===== src/rtl/axis_rr_arbiter.sv =====
// Packet-aware round-robin arbiter: N AXI-Stream requesters share one sink.
// A grant is held from the first beat through TLast, so packets never interleave.
module axis_rr_arbiter #(
    parameter int N     = 4,
    parameter int width = 8
) (
    input  logic               CLK,
    input  logic               Reset,
    input  logic [N*width-1:0] S_TData,
    input  logic [N-1:0]       S_TValid,
    input  logic [N-1:0]       S_TLast,
    output logic [N-1:0]       S_TReady,
    output logic [width-1:0]   M_TData,
    output logic               M_TValid,
    output logic               M_TLast,
    input  logic               M_TReady,
    input  logic [N-1:0]       Enable,
    output logic [N-1:0]       Grant,
    output logic               Busy,
    output logic               PktDone
);

    // state     | meaning
    // ST_IDLE   | no owner; pick next enabled requester after last_owner_q
    // ST_LOCKED | owner_q's packet passes through until its TLast handshake

    localparam int OW = $clog2(N);

    typedef enum logic {
        ST_IDLE   = 1'b0,
        ST_LOCKED = 1'b1
    } state_t;

    state_t        state_q;
    logic [OW-1:0] owner_q;
    logic [OW-1:0] last_owner_q;
    logic          pkt_done_q;

    logic [N-1:0]  cand;
    logic [OW-1:0] owner_d;
    logic          found_d;
    logic [OW:0]   sum;
    logic [OW-1:0] idx;
    logic          last_beat;

    assign cand = S_TValid & Enable;

    // Search wraps from last_owner_q+1; the extra bit of sum absorbs the carry before the wrap.
    always_comb begin
        found_d = 1'b0;
        owner_d = owner_q;
        sum     = '0;
        idx     = '0;
        for (int k = 1; k <= N; k++) begin
            sum = {1'b0, last_owner_q} + (OW+1)'(k);
            if (sum >= (OW+1)'(N)) begin
                sum = sum - (OW+1)'(N);
            end
            idx = sum[OW-1:0];
            if (!found_d && cand[idx]) begin
                found_d = 1'b1;
                owner_d = idx;
            end
        end
    end

    always_comb begin
        M_TData  = '0;
        M_TValid = 1'b0;
        M_TLast  = 1'b0;
        S_TReady = '0;
        Grant    = '0;
        if (state_q == ST_LOCKED) begin
            for (int i = 0; i < N; i++) begin
                if (owner_q == OW'(i)) begin
                    M_TData     = S_TData[i*width +: width];
                    M_TValid    = S_TValid[i];
                    M_TLast     = S_TLast[i];
                    S_TReady[i] = M_TReady;
                    Grant[i]    = 1'b1;
                end
            end
        end
    end

    assign last_beat = M_TValid & M_TReady & M_TLast;
    assign Busy      = (state_q == ST_LOCKED);
    assign PktDone   = pkt_done_q;

    always_ff @(posedge CLK) begin
        if (Reset) begin
            state_q      <= ST_IDLE;
            owner_q      <= '0;
            last_owner_q <= OW'(N-1);
            pkt_done_q   <= 1'b0;
        end else begin
            pkt_done_q <= 1'b0;
            case (state_q)
                ST_IDLE: begin
                    if (found_d) begin
                        owner_q <= owner_d;
                        state_q <= ST_LOCKED;
                    end
                end
                ST_LOCKED: begin
                    if (last_beat) begin
                        state_q      <= ST_IDLE;
                        last_owner_q <= owner_q;
                        pkt_done_q   <= 1'b1;
                    end
                end
            endcase
        end
    end

endmodule


===== config.mk =====
export PLATFORM = ihp-sg13g2
export DESIGN_NAME = axis_rr_arbiter
export DESIGN_NICKNAME = d
export VERILOG_FILES = /design/src/rtl/axis_rr_arbiter.sv
export SDC_FILE = /design/constraint.sdc
export NUM_CORES = 1
export LEC_CHECK = 0
export ABC_AREA = 1
export ABC_CLOCK_PERIOD_IN_PS = 2500
export BUFFER_PORTS_ARGS = -buffer_cell sg13g2_buf_2
export CAP_MARGIN = 40
export CORE_AREA = 20 20 83 86
export DETAILED_ROUTE_END_ITERATION = 6
export DIE_AREA = 0 0 103 106
export GPL_TIMING_DRIVEN = 0
export PLACE_DENSITY = 0.73
export SYNTH_ARGS = -nofsm -noshare
export SYNTH_HDL_FRONTEND = slang
export SYNTH_SLANG_ARGS = --single-unit
export TNS_END_PERCENT = 5

===== constraint.sdc =====
create_clock -name CLK -period 2.5 [get_ports CLK]
set_input_delay 0.125 -clock CLK [delete_from_list [all_inputs] [get_ports CLK]]
set_output_delay 0.125 -clock CLK [all_outputs]
set_load 0.05 [all_outputs]

==> results of run 1 <==
==> registers in the layout, summed over array words and instances (netlist names) <==
signal / cells
Busy: 1
owner_q: 2
last_owner_q: 2
PktDone: 1
==> power by group through the flow <==
stage	combinational, mW	clock [mW]	sequential (mW)
finish	0.219	0.0475	0.143
global route	0.238	0.0542	0.144
CTS	0.219	0.0488	0.143
detailed placement	0.218	0	0.145
global placement	0.207	0	0.144
floorplan	0.137	0	0.148
==> cell type report <==
cell class / instances / area, um^2
repair buffers: 73 / 650
plain buffers: 4 / 47.2
tie cells: 6 / 43.5
flip-flops and latches: 6 / 294
multi-input cells: 96 / 862
clock buffers: 3 / 27.2
fillers: 245 / 1740
inverters: 17 / 114
==> worst max-delay path, stage by stage, from the launching register on <==
cell and delay [ns]:
dfrbpq_1 0.26, inv_2 0.05, nor2_2 0.08, buf_1 0.21
inv_4 0.06, nor2b_2 0.05, nor2_1 0.03, and2_1 0.09
nor2_1 0.06, buf_2 0.16
==> cell families (layout without fill, tap and decap cells) <==
group,count (synthesis),count (layout)
simple gates,57,57
compound gates,38,38
buf+inv,21,97
flops,6,6
other cells,1,6
xor+xnor,1,1
==> per-stage QoR <==
step	util, %	power, mW
2_1_floorplan	-	0.285
3_3_place_gp	51.9	0.351
3_5_place_dp	53.3	0.363
4_1_cts	54.0	0.410
5_1_grt	54.0	0.436
6_report	54.0	0.409
==> placed cells by master (no fill, tap or decap), types with 2 or more instances in the layout <==
cell and count:
dfrbpq_1 6, tiehi 6, nand3_1 5, o21ai_1 3, inv_1 11, a21oi_1 15
nor3_1 4, nor2b_2 2, inv_2 3, nor2_2 4, buf_2 70, a22oi_1 19
nand2_1 29, nor2_1 10, buf_1 9, inv_4 3
==> worst paths after layout <==
kind	slack (ns)	cells after the start	to
max reg2reg	1.24	12	last_owner_q[1]$_SDFFE_PP1P_
min	0.12	2	owner_q[1]$_SDFFE_PP0P_
max	1.18	9	M_TValid
min reg2reg	0.31	2	Busy$_SDFF_PP0_
==> layer usage <==
metal / up-vias / track usage [%] / share of wire, %
Metal5: - / 0 / 0
Metal3: 18 / 9.94 / 49
Metal2: 481 / 15.9 / 49
Metal4: 0 / 0 / 1.9
Metal1: 583 / - / -
==> results.py, run 1 <==
metrics = {
    "yosys": {
        "syn_avg_cell_area_um2": 10.7,
        "synth_area_leader_cell": "dfrbpq_1",
        "synth_warnings": 1,
        "netlist_top_cells_count": "nand2_1 (29), a22oi_1 (19), a21oi_1 (15)",
        "synth_compound_area_share_pct": 29.0,
        "synth_area_mm2": 0.00132,
        "synth_comb_area_leader": "simple AND/OR/NAND/NOR gates",
        "synth_mux_area_share_pct": 0,
        "seq_area_frac_synth_pct": 22.2,
        "yosysMostFrequentCell": "nand2_1",
        "syn_inst": 124,
        "synth_area_leaders": "dfrbpq_1 (22%), nand2_1 (16%), a22oi_1 (16%)",
        "synth_xor_area_share_pct": 1.10,
        "synth-main-ff-cell": "dfrbpq_1",
        "ys_ff_latch": 6,
        "synth.distinct_cells": 22,
        "synth.top_cell.area_share_pct": 22.2,
        "synth-simple-area-share_pct": 35.0,
    },
    "floorplan": {
        "coreArea_mm2": 0.00377,
        "chipWidth_um": 103,
        "num_tap_cells": 0,
        "initial_core_util_pct": 35.1,
        "die-area_mm2": 0.0109,
        "die_y_um": 106,
        "io_pins": 67,
        "num_rows": 16,
    },
    "global_routing": {
        "grt_usage_pct": 6.24,
        "grt_start_max_net_pins": 9,
        "grt_pass1_wl_um": 7350,
        "antenna_found_initial": 0,
        "grt_pass1_vias": 1086,
        "overflow": 0,
    },
    "placed_design": {
        "hpwl_um": 4370,
        "gp_congestion": 0.630,
        "place_area_mm2": 0.00201,
        "preCtsSetupSlack_ns": 1.25,
        "dp.cells": 202,
        "numPortBuffers": 66,
    },
    "setup_path": {
        "r2r_start": "owner_q[1]$_SDFFE_PP0P_",
        "cp.arrival_ns": 1.20,
        "startpoint_type": "flop",
        "critPathKind": "flop to output pin",
        "crit_required_ns": 2.38,
        "worst_setup_path_startpoint": "owner_q[1]$_SDFFE_PP0P_",
        "cp_max_fo": 8,
        "crit_path_end_kind": "output pin",
    },
    "detailed_routing": {
        "wl_metal3_um": 2360,
        "first_pass_iters": 4,
        "route.metal4.wl_um": 91,
        "postRouteAntennaNets": 0,
        "drt-metal2-wl_um": 2370,
        "wl_per_cell_um": 23.5,
        "viasPerCell": 5.28,
        "vias": 1082,
        "drc": 0,
        "drt_wl_total_um": 4820,
        "drt_iter0_drc": 67,
    },
    "timing": {
        "hold_slack_ns": 0.120,
        "fin_crit_sh_pct": 53.0,
        "finalCriticalPeriod_ns": 1.32,
        "drv_fanout": 0,
        "relSlewSlack_pct": 91.8,
        "tightest_slew_ns": 0.205,
        "tns_ns": 0,
        "timing.final.max_slew_violations": 0,
        "max_freq_mhz": 755,
        "rsz0062_at_grt": "no",
        "setup_violations": 0,
        "hold_violations": 0,
        "fin_ws_ns": 1.18,
        "fin_skew_ns": 0.00623,
    },
    "power_and_ir_drop": {
        "cellLeakagePower_nw": 116,
        "powerDensity_mw_per_mm2": 201,
        "clkPwrFrac_pct": 11.6,
        "p_int_mw": 0.237,
        "seq_power_share_pct": 34.9,
        "peakVddDrop_uv": 1560,
        "sw_frac_of_total_pct": 42.1,
        "switchingPower_mw": 0.172,
        "combPwrFrac_pct": 53.5,
    },
    "cts": {
        "clock_latency_ns": 0.15,
        "path_clk_slew_ns": 0.05,
        "post-cts-setup-buffers": 0,
        "cts_buffers": 3,
        "ctsHoldBuffers": 0,
        "numClockSinks": 6,
        "root_buffer": "buf_2",
        "cts_tree": "done",
        "h-tree-depth": 1,
        "post_cts_resize_count": 0,
        "clk_path_buf_depth": 2,
    },
    "layout": {
        "fin_nets": 254,
        "finalNonFillerCells": 205,
        "drive_gt1_share_pct": 41.5,
        "antenna_cells": 0,
        "syn2layout_area_growth_pct": 53.8,
        "stdcell_area_mm2": 0.00204,
    },
    "status": {
        "status": "finished, final reports clean",
    },
    "flow_run": {
        "max_cap_viol_count": 0,
    },
    "hold_path": {
        "hold_path_class": "input pin to flop",
        "hold_start": "Reset",
    },
}
No activity file was read; power rests on OpenSTA's default activity.
==> inputs of run 2 (changes only) <==
Settings changed: ABC_AREA 1 to 0, ABC_CLOCK_PERIOD_IN_PS 2500 to 1200, PLACE_DENSITY 0.73 to 0.74.
Clock period 2.5 ns to 1.2 ns, I/O delays scaled along.
==> results.py, run 2 <==
metrics = {
    "power_and_ir_drop": {
        "cellLeakagePower_nw": 123,
        "peakVddDrop_uv": 2020,
        "powerDensity_mw_per_mm2": 385,
    },
    "setup_path": {
        "crit_path_end_kind": "output pin",
        "crit_chain": "buf_16 > buf_1 > buf_8 > mux4_1 > and2_1 > buf_4",
        "r2r_start": "owner_q[1]$_SDFFE_PP0P_",
        "crit_required_ns": 1.14,
        "startpoint_type": "flop",
        "crit_path_end": "M_TData[0]",
        "r2r_slack_ns": 0.13,
        "critPathKind": "flop to output pin",
        "cp.depth": 6,
        "worst_setup_path_startpoint": "owner_q[1]$_SDFFE_PP0P_",
        "reg2regPathDepth": 6,
        "timing.rr.end": "last_owner_q[0]$_SDFFE_PP1P_",
        "cp_max_fo": 8,
        "cp_top_family": "buffers and inverters",
        "cp.arrival_ns": 1.08,
        "slowest_stage": "mux4_1",
        "max_stage_delay_ns": 0.22,
        "crit_buf_inv": 4,
    },
    "floorplan": {
        "io_pins": 67,
        "die-area_mm2": 0.0109,
        "chipWidth_um": 103,
        "num_rows": 16,
        "num_tap_cells": 0,
        "coreArea_mm2": 0.00377,
        "initial_core_util_pct": 34.2,
        "die_y_um": 106,
    },
    "cts": {
        "h-tree-depth": 1,
        "numClockSinks": 6,
        "cts_tree": "done",
        "cts_buffers": 3,
        "clk_path_buf_depth": 2,
        "path_clk_slew_ns": 0.04,
        "ctsHoldBuffers": 0,
        "clock_latency_ns": 0.14,
        "root_buffer": "buf_2",
    },
    "layout": {
        "reg.largest.list": "last_owner_q: 2 flops, owner_q: 2 flops",
        "final_util_pct": 53.6,
        "antenna_cells": 0,
        "syn2layout_area_growth_pct": 56.6,
        "drive_gt1_share_pct": 46.2,
        "fin_nets": 207,
        "final_common_cell": "buf_2",
        "layout_common_cells": "buf_2 (66), and2_1 (12), mux4_1 (10), nor3_1 (10), buf_1 (7)",
    },
    "timing": {
        "tightest_slew_ns": 0.183,
        "fin_ws_ns": 0.0610,
        "max_freq_mhz": 878,
        "timing.final.max_slew_violations": 0,
        "relSlewSlack_pct": 92.7,
        "setup_violations": 0,
        "tns_ns": 0,
        "fin_skew_ns": 0.00241,
        "drv_fanout": 0,
        "fin_crit_sh_pct": 94.9,
        "hold_slack_ns": 0.0479,
        "hold_violations": 0,
        "rsz0062_at_grt": "no",
        "finalCriticalPeriod_ns": 1.14,
    },
    "yosys": {
        "syn_avg_cell_area_um2": 16.1,
        "syn_inst": 80,
        "synth.distinct_cells": 22,
        "seq_area_frac_synth_pct": 22.8,
        "yosysMostFrequentCell": "and2_1",
        "synth_area_mm2": 0.00129,
        "ys_ff_latch": 6,
        "synth-main-ff-cell": "dfrbpq_1",
        "synth.top_cell.area_share_pct": 29.5,
        "synth_area_leaders": "mux4_1 (29%), dfrbpq_1 (23%), and2_1 (8.4%)",
        "synth_area_leader_cell": "mux4_1",
        "netlist_top_cells_count": "and2_1 (12), mux4_1 (10), nor3_1 (10)",
        "synth_warnings": 1,
    },
    "detailed_routing": {
        "viasPerCell": 5.27,
        "drt-metal2-wl_um": 2470,
        "route.metal4.wl_um": 49,
        "wl_per_cell_um": 28.0,
        "vias": 832,
        "wl_metal3_um": 1900,
        "drc": 0,
        "postRouteAntennaNets": 0,
        "drt_wl_total_um": 4420,
        "first_pass_iters": 4,
        "drt_iter0_drc": 25,
    },
    "placed_design": {
        "gp_congestion": 0.603,
        "hpwl_um": 3980,
        "numPortBuffers": 65,
        "preCtsSetupSlack_ns": 0.0241,
    },
    "global_routing": {
        "antenna_found_initial": 0,
        "grt_usage_pct": 5.56,
        "grt_pass1_wl_um": 6470,
        "grt_pass1_vias": 872,
        "grt_start_max_net_pins": 9,
        "overflow": 0,
    },
    "status": {
        "status": "finished, final reports clean",
    },
    "flow_run": {
        "max_cap_viol_count": 0,
    },
    "hold_path": {
        "hold_path_class": "input pin to flop",
    },
}
-- run 2: changes by cell type after synthesis, sizes merged, moves of 2 or more --
cell and delta:
buf +3, nand3b +2, a21oi -11, inv -13
nor2 -10, nand3 -4, nor2b -2, nand2 -25
a22oi -16, mux4 +10, and2 +11, nor3 +6
-- run 2: final cells by class --
| type | count | area [um^2] |
|---|---|---|
| buffer | 7 | 105 |
| clock buffer | 3 | 27.2 |
| multi-input combinational | 62 | 864 |
| fill | 222 | 1750 |
| tie | 6 | 43.5 |
| inverter | 4 | 21.8 |
| timing repair buffer | 70 | 668 |
| sequential | 6 | 294 |
-- run 2: what timing repair did --
action	in CTS	in global routing
pin swaps	0	1
resized for setup	4	3
setup endpoints to repair	7	5
setup buffers	0	1
-- run 2: kinds of logic (layout without fill, tap and decap cells) --
| kind of cell | count (synthesis) | in the layout | synth area share (%) |
|---|---|---|---|
| other | 1 | 6 | 0.562 |
| buffers and inverters | 11 | 84 | 9.83 |
| DFF | 6 | 6 | 22.8 |
| muxes | 10 | 10 | 29.5 |
| and+or+nand+nor | 38 | 38 | 26.4 |
| AOI/OAI and AO/OA | 14 | 14 | 10.9 |
-- run 2: power by group --
group          internal [mW]  switching [mW]
Clock                 0.0490          0.0432
Sequential             0.279         0.00621
Combinational          0.194           0.207
Total                  0.522           0.256
-- run 2: per-layer routing --
layer	part of all wire [%]	global-route usage [%]
Metal4	1.1	0
Metal5	0	0
Metal2	56	15.4
Metal3	43	7.97
-- run 2: worst min-delay path by stage --
| stage | slack [ns] | start | cells after the start | to |
|---|---|---|---|---|
| floorplan | 0.21 | M_TReady | 2 | PktDone$_SDFF_PP0_ |
| global placement | 0.30 | Reset | 2 | Busy$_SDFF_PP0_ |
| detailed placement | 0.20 | Reset | 2 | PktDone$_SDFF_PP0_ |
| CTS | 0.05 | Reset | 2 | PktDone$_SDFF_PP0_ |
| global route | 0.04 | Reset | 2 | PktDone$_SDFF_PP0_ |
| finish | 0.05 | Reset | 2 | PktDone$_SDFF_PP0_ |
-- run 2: metrics by stage --
stage	instance area (um^2)	total power, mW	instances
floorplan	1330	0.552	85
global placement	1920	0.663	150
detailed placement	1950	0.678	154
CTS	1990	0.776	157
global route	2020	0.813	158
finish	2020	0.779	158
-- run 2: worst register-to-register path: stages (launching register included) --
cell and delay [ns]:
dfrbpq_1 0.20, buf_16 0.09, mux4_1 0.22, nand4_1 0.18, buf_4 0.14, nor3_1 0.08, a21oi_1 0.05
==> inputs of run 3 (changes only) <==
==> constraint.sdc (replaced) <==
create_clock -name CLK -period 1.2 [get_ports CLK]
set_input_delay 0 -clock CLK [delete_from_list [all_inputs] [get_ports CLK]]
set_output_delay 0 -clock CLK [all_outputs]
set_load 0.05 [all_outputs]
==> results.py, run 3 (synthesized netlist as in run 2, its figures left out) <==
metrics = {
    "layout": {
        "syn2layout_area_growth_pct": 56.6,
        "antenna_cells": 0,
        "layout_common_cells": "buf_2 (69), and2_1 (12), mux4_1 (10), nor3_1 (10), buf_1 (7)",
        "final_common_cell": "buf_2",
        "stdcell_area_mm2": 0.00202,
        "reg.largest.list": "last_owner_q: 2 flops, owner_q: 2 flops",
        "fin_nets": 208,
        "drive_gt1_share_pct": 45.9,
        "fillers": 223,
    },
    "flow_run": {
        "max_cap_viol_count": 0,
    },
    "cts": {
        "path_clk_slew_ns": 0.04,
        "cts_tree": "done",
        "root_buffer": "buf_2",
        "clock_latency_ns": 0.14,
        "clk_path_buf_depth": 2,
        "h-tree-depth": 1,
        "cts_buffers": 3,
        "numClockSinks": 6,
    },
    "timing": {
        "finalCriticalPeriod_ns": 1.11,
        "tightest_slew_ns": 0.183,
        "fin_crit_sh_pct": 92.5,
        "tns_ns": 0,
        "max_freq_mhz": 901,
        "setup_violations": 0,
        "hold_violations": 0,
        "fin_skew_ns": 0.00241,
        "drv_fanout": 0,
        "relSlewSlack_pct": 92.7,
        "timing.final.max_slew_violations": 0,
        "rsz0062_at_grt": "no",
    },
    "power_and_ir_drop": {
        "sw_frac_of_total_pct": 33.0,
        "seq_power_share_pct": 36.8,
        "cellLeakagePower_nw": 123,
        "clkPwrFrac_pct": 11.9,
        "switchingPower_mw": 0.256,
        "combPwrFrac_pct": 51.3,
        "peakVddDrop_uv": 2080,
        "p_int_mw": 0.520,
        "powerDensity_mw_per_mm2": 383,
    },
    "floorplan": {
        "io_pins": 67,
        "initial_core_util_pct": 34.2,
        "chipWidth_um": 103,
        "die_y_um": 106,
        "die-area_mm2": 0.0109,
        "num_rows": 16,
        "coreArea_mm2": 0.00377,
        "num_tap_cells": 0,
    },
    "hold_path": {
        "hold_path_class": "input pin to flop",
    },
    "setup_path": {
        "crit_required_ns": 1.20,
        "cp_max_fo": 8,
        "crit_path_end_kind": "output pin",
        "startpoint_type": "flop",
        "critPathKind": "flop to output pin",
        "cp.arrival_ns": 1.11,
    },
    "detailed_routing": {
        "vias": 833,
        "wl_per_cell_um": 27.7,
        "viasPerCell": 5.24,
        "route.metal4.wl_um": 49,
        "wl_metal3_um": 1900,
        "first_pass_iters": 4,
        "drt_iter0_drc": 25,
        "drt_wl_total_um": 4410,
        "postRouteAntennaNets": 0,
        "drc": 0,
        "drt-metal2-wl_um": 2460,
    },
    "global_routing": {
        "antenna_found_initial": 0,
        "grt_pass1_vias": 880,
        "grt_pass1_wl_um": 6490,
        "grt_usage_pct": 5.57,
        "grt_start_max_net_pins": 9,
        "overflow": 0,
    },
    "placed_design": {
        "gp_congestion": 0.603,
        "numPortBuffers": 65,
        "hpwl_um": 3980,
        "place_area_mm2": 0.00195,
    },
    "status": {
        "status": "finished, final reports clean",
    },
}
## run 3: cell types whose count changed in the layout (fill, tap and decap cells not counted), sizes merged
cell / before / now
dlygate4sd3: 0 / 1
## run 3: per-layer routing
metal	global-route usage, %	vias to the layer above	share of wire (%)
Metal5	0	-	0
Metal4	0	0	1.1
Metal3	8.00	13	43
Metal2	15.4	357	56
Metal1	-	463	-
## run 3: layout make-up
type	count	area, um^2	area share, %
sequential	6	294	14.5
timing repair buffer	71	668	33.0
buffer	7	105	5.20
inverter	4	21.8	1.08
multi-input combinational	62	864	42.7
tie	6	43.5	2.15
clock buffer	3	27.2	1.35
## run 3: worst max-delay path: stages (launching register included)
cell	delay, ns
dfrbpq_1	0.21
buf_16	0.10
buf_1	0.11
buf_8	0.11
mux4_1	0.22
and2_1	0.08
buf_2	0.14
## run 3: power by group through the flow
| stage | Combinational [mW] | Sequential, mW | Clock (mW) |
|---|---|---|---|
| 6_report | 0.397 | 0.286 | 0.0923 |
| 4_1_cts | 0.393 | 0.286 | 0.0943 |
| 3_5_place_dp | 0.389 | 0.288 | 0 |
| 5_1_grt | 0.422 | 0.286 | 0.101 |
| 3_3_place_gp | 0.375 | 0.288 | 0 |
| 2_1_floorplan | 0.257 | 0.295 | 0 |
## run 3: what timing repair did
action	in CTS	in global routing
setup endpoints to repair	7	5
hold endpoints to repair	1	0
gates resized for setup	1	3
pin swaps	0	1
setup buffers	0	1
hold buffers	1	0
## run 3: path summary, 6_finish.rpt
path / cells after the start / slack (ns) / startpoint / end
worst max-delay path: 6 / 0.09 / owner_q[1]$_SDFFE_PP0P_ / M_TData[2]
worst min-delay path: 3 / 0.10 / M_TReady / last_owner_q[1]$_SDFFE_PP1P_
worst max register to register: 6 / 0.13 / owner_q[1]$_SDFFE_PP0P_ / last_owner_q[0]$_SDFFE_PP1P_
worst min register to register: 2 / 0.37 / last_owner_q[0]$_SDFFE_PP1P_ / last_owner_q[0]$_SDFFE_PP1P_
## run 3: metrics by stage
stage	hold WS [ns]	cells	utilization, %	power (mW)	setup slack [ns]
after floorplan	0.153	85	-	0.552	0.0698
after global placement	0.243	150	50.8	0.663	0.0890
after detailed placement	0.137	154	51.6	0.678	0.0548
after CTS	0.123	158	52.8	0.773	0.0126
after global routing	0.116	159	53.6	0.810	0.0308
final	0.102	159	53.6	0.775	0.0901
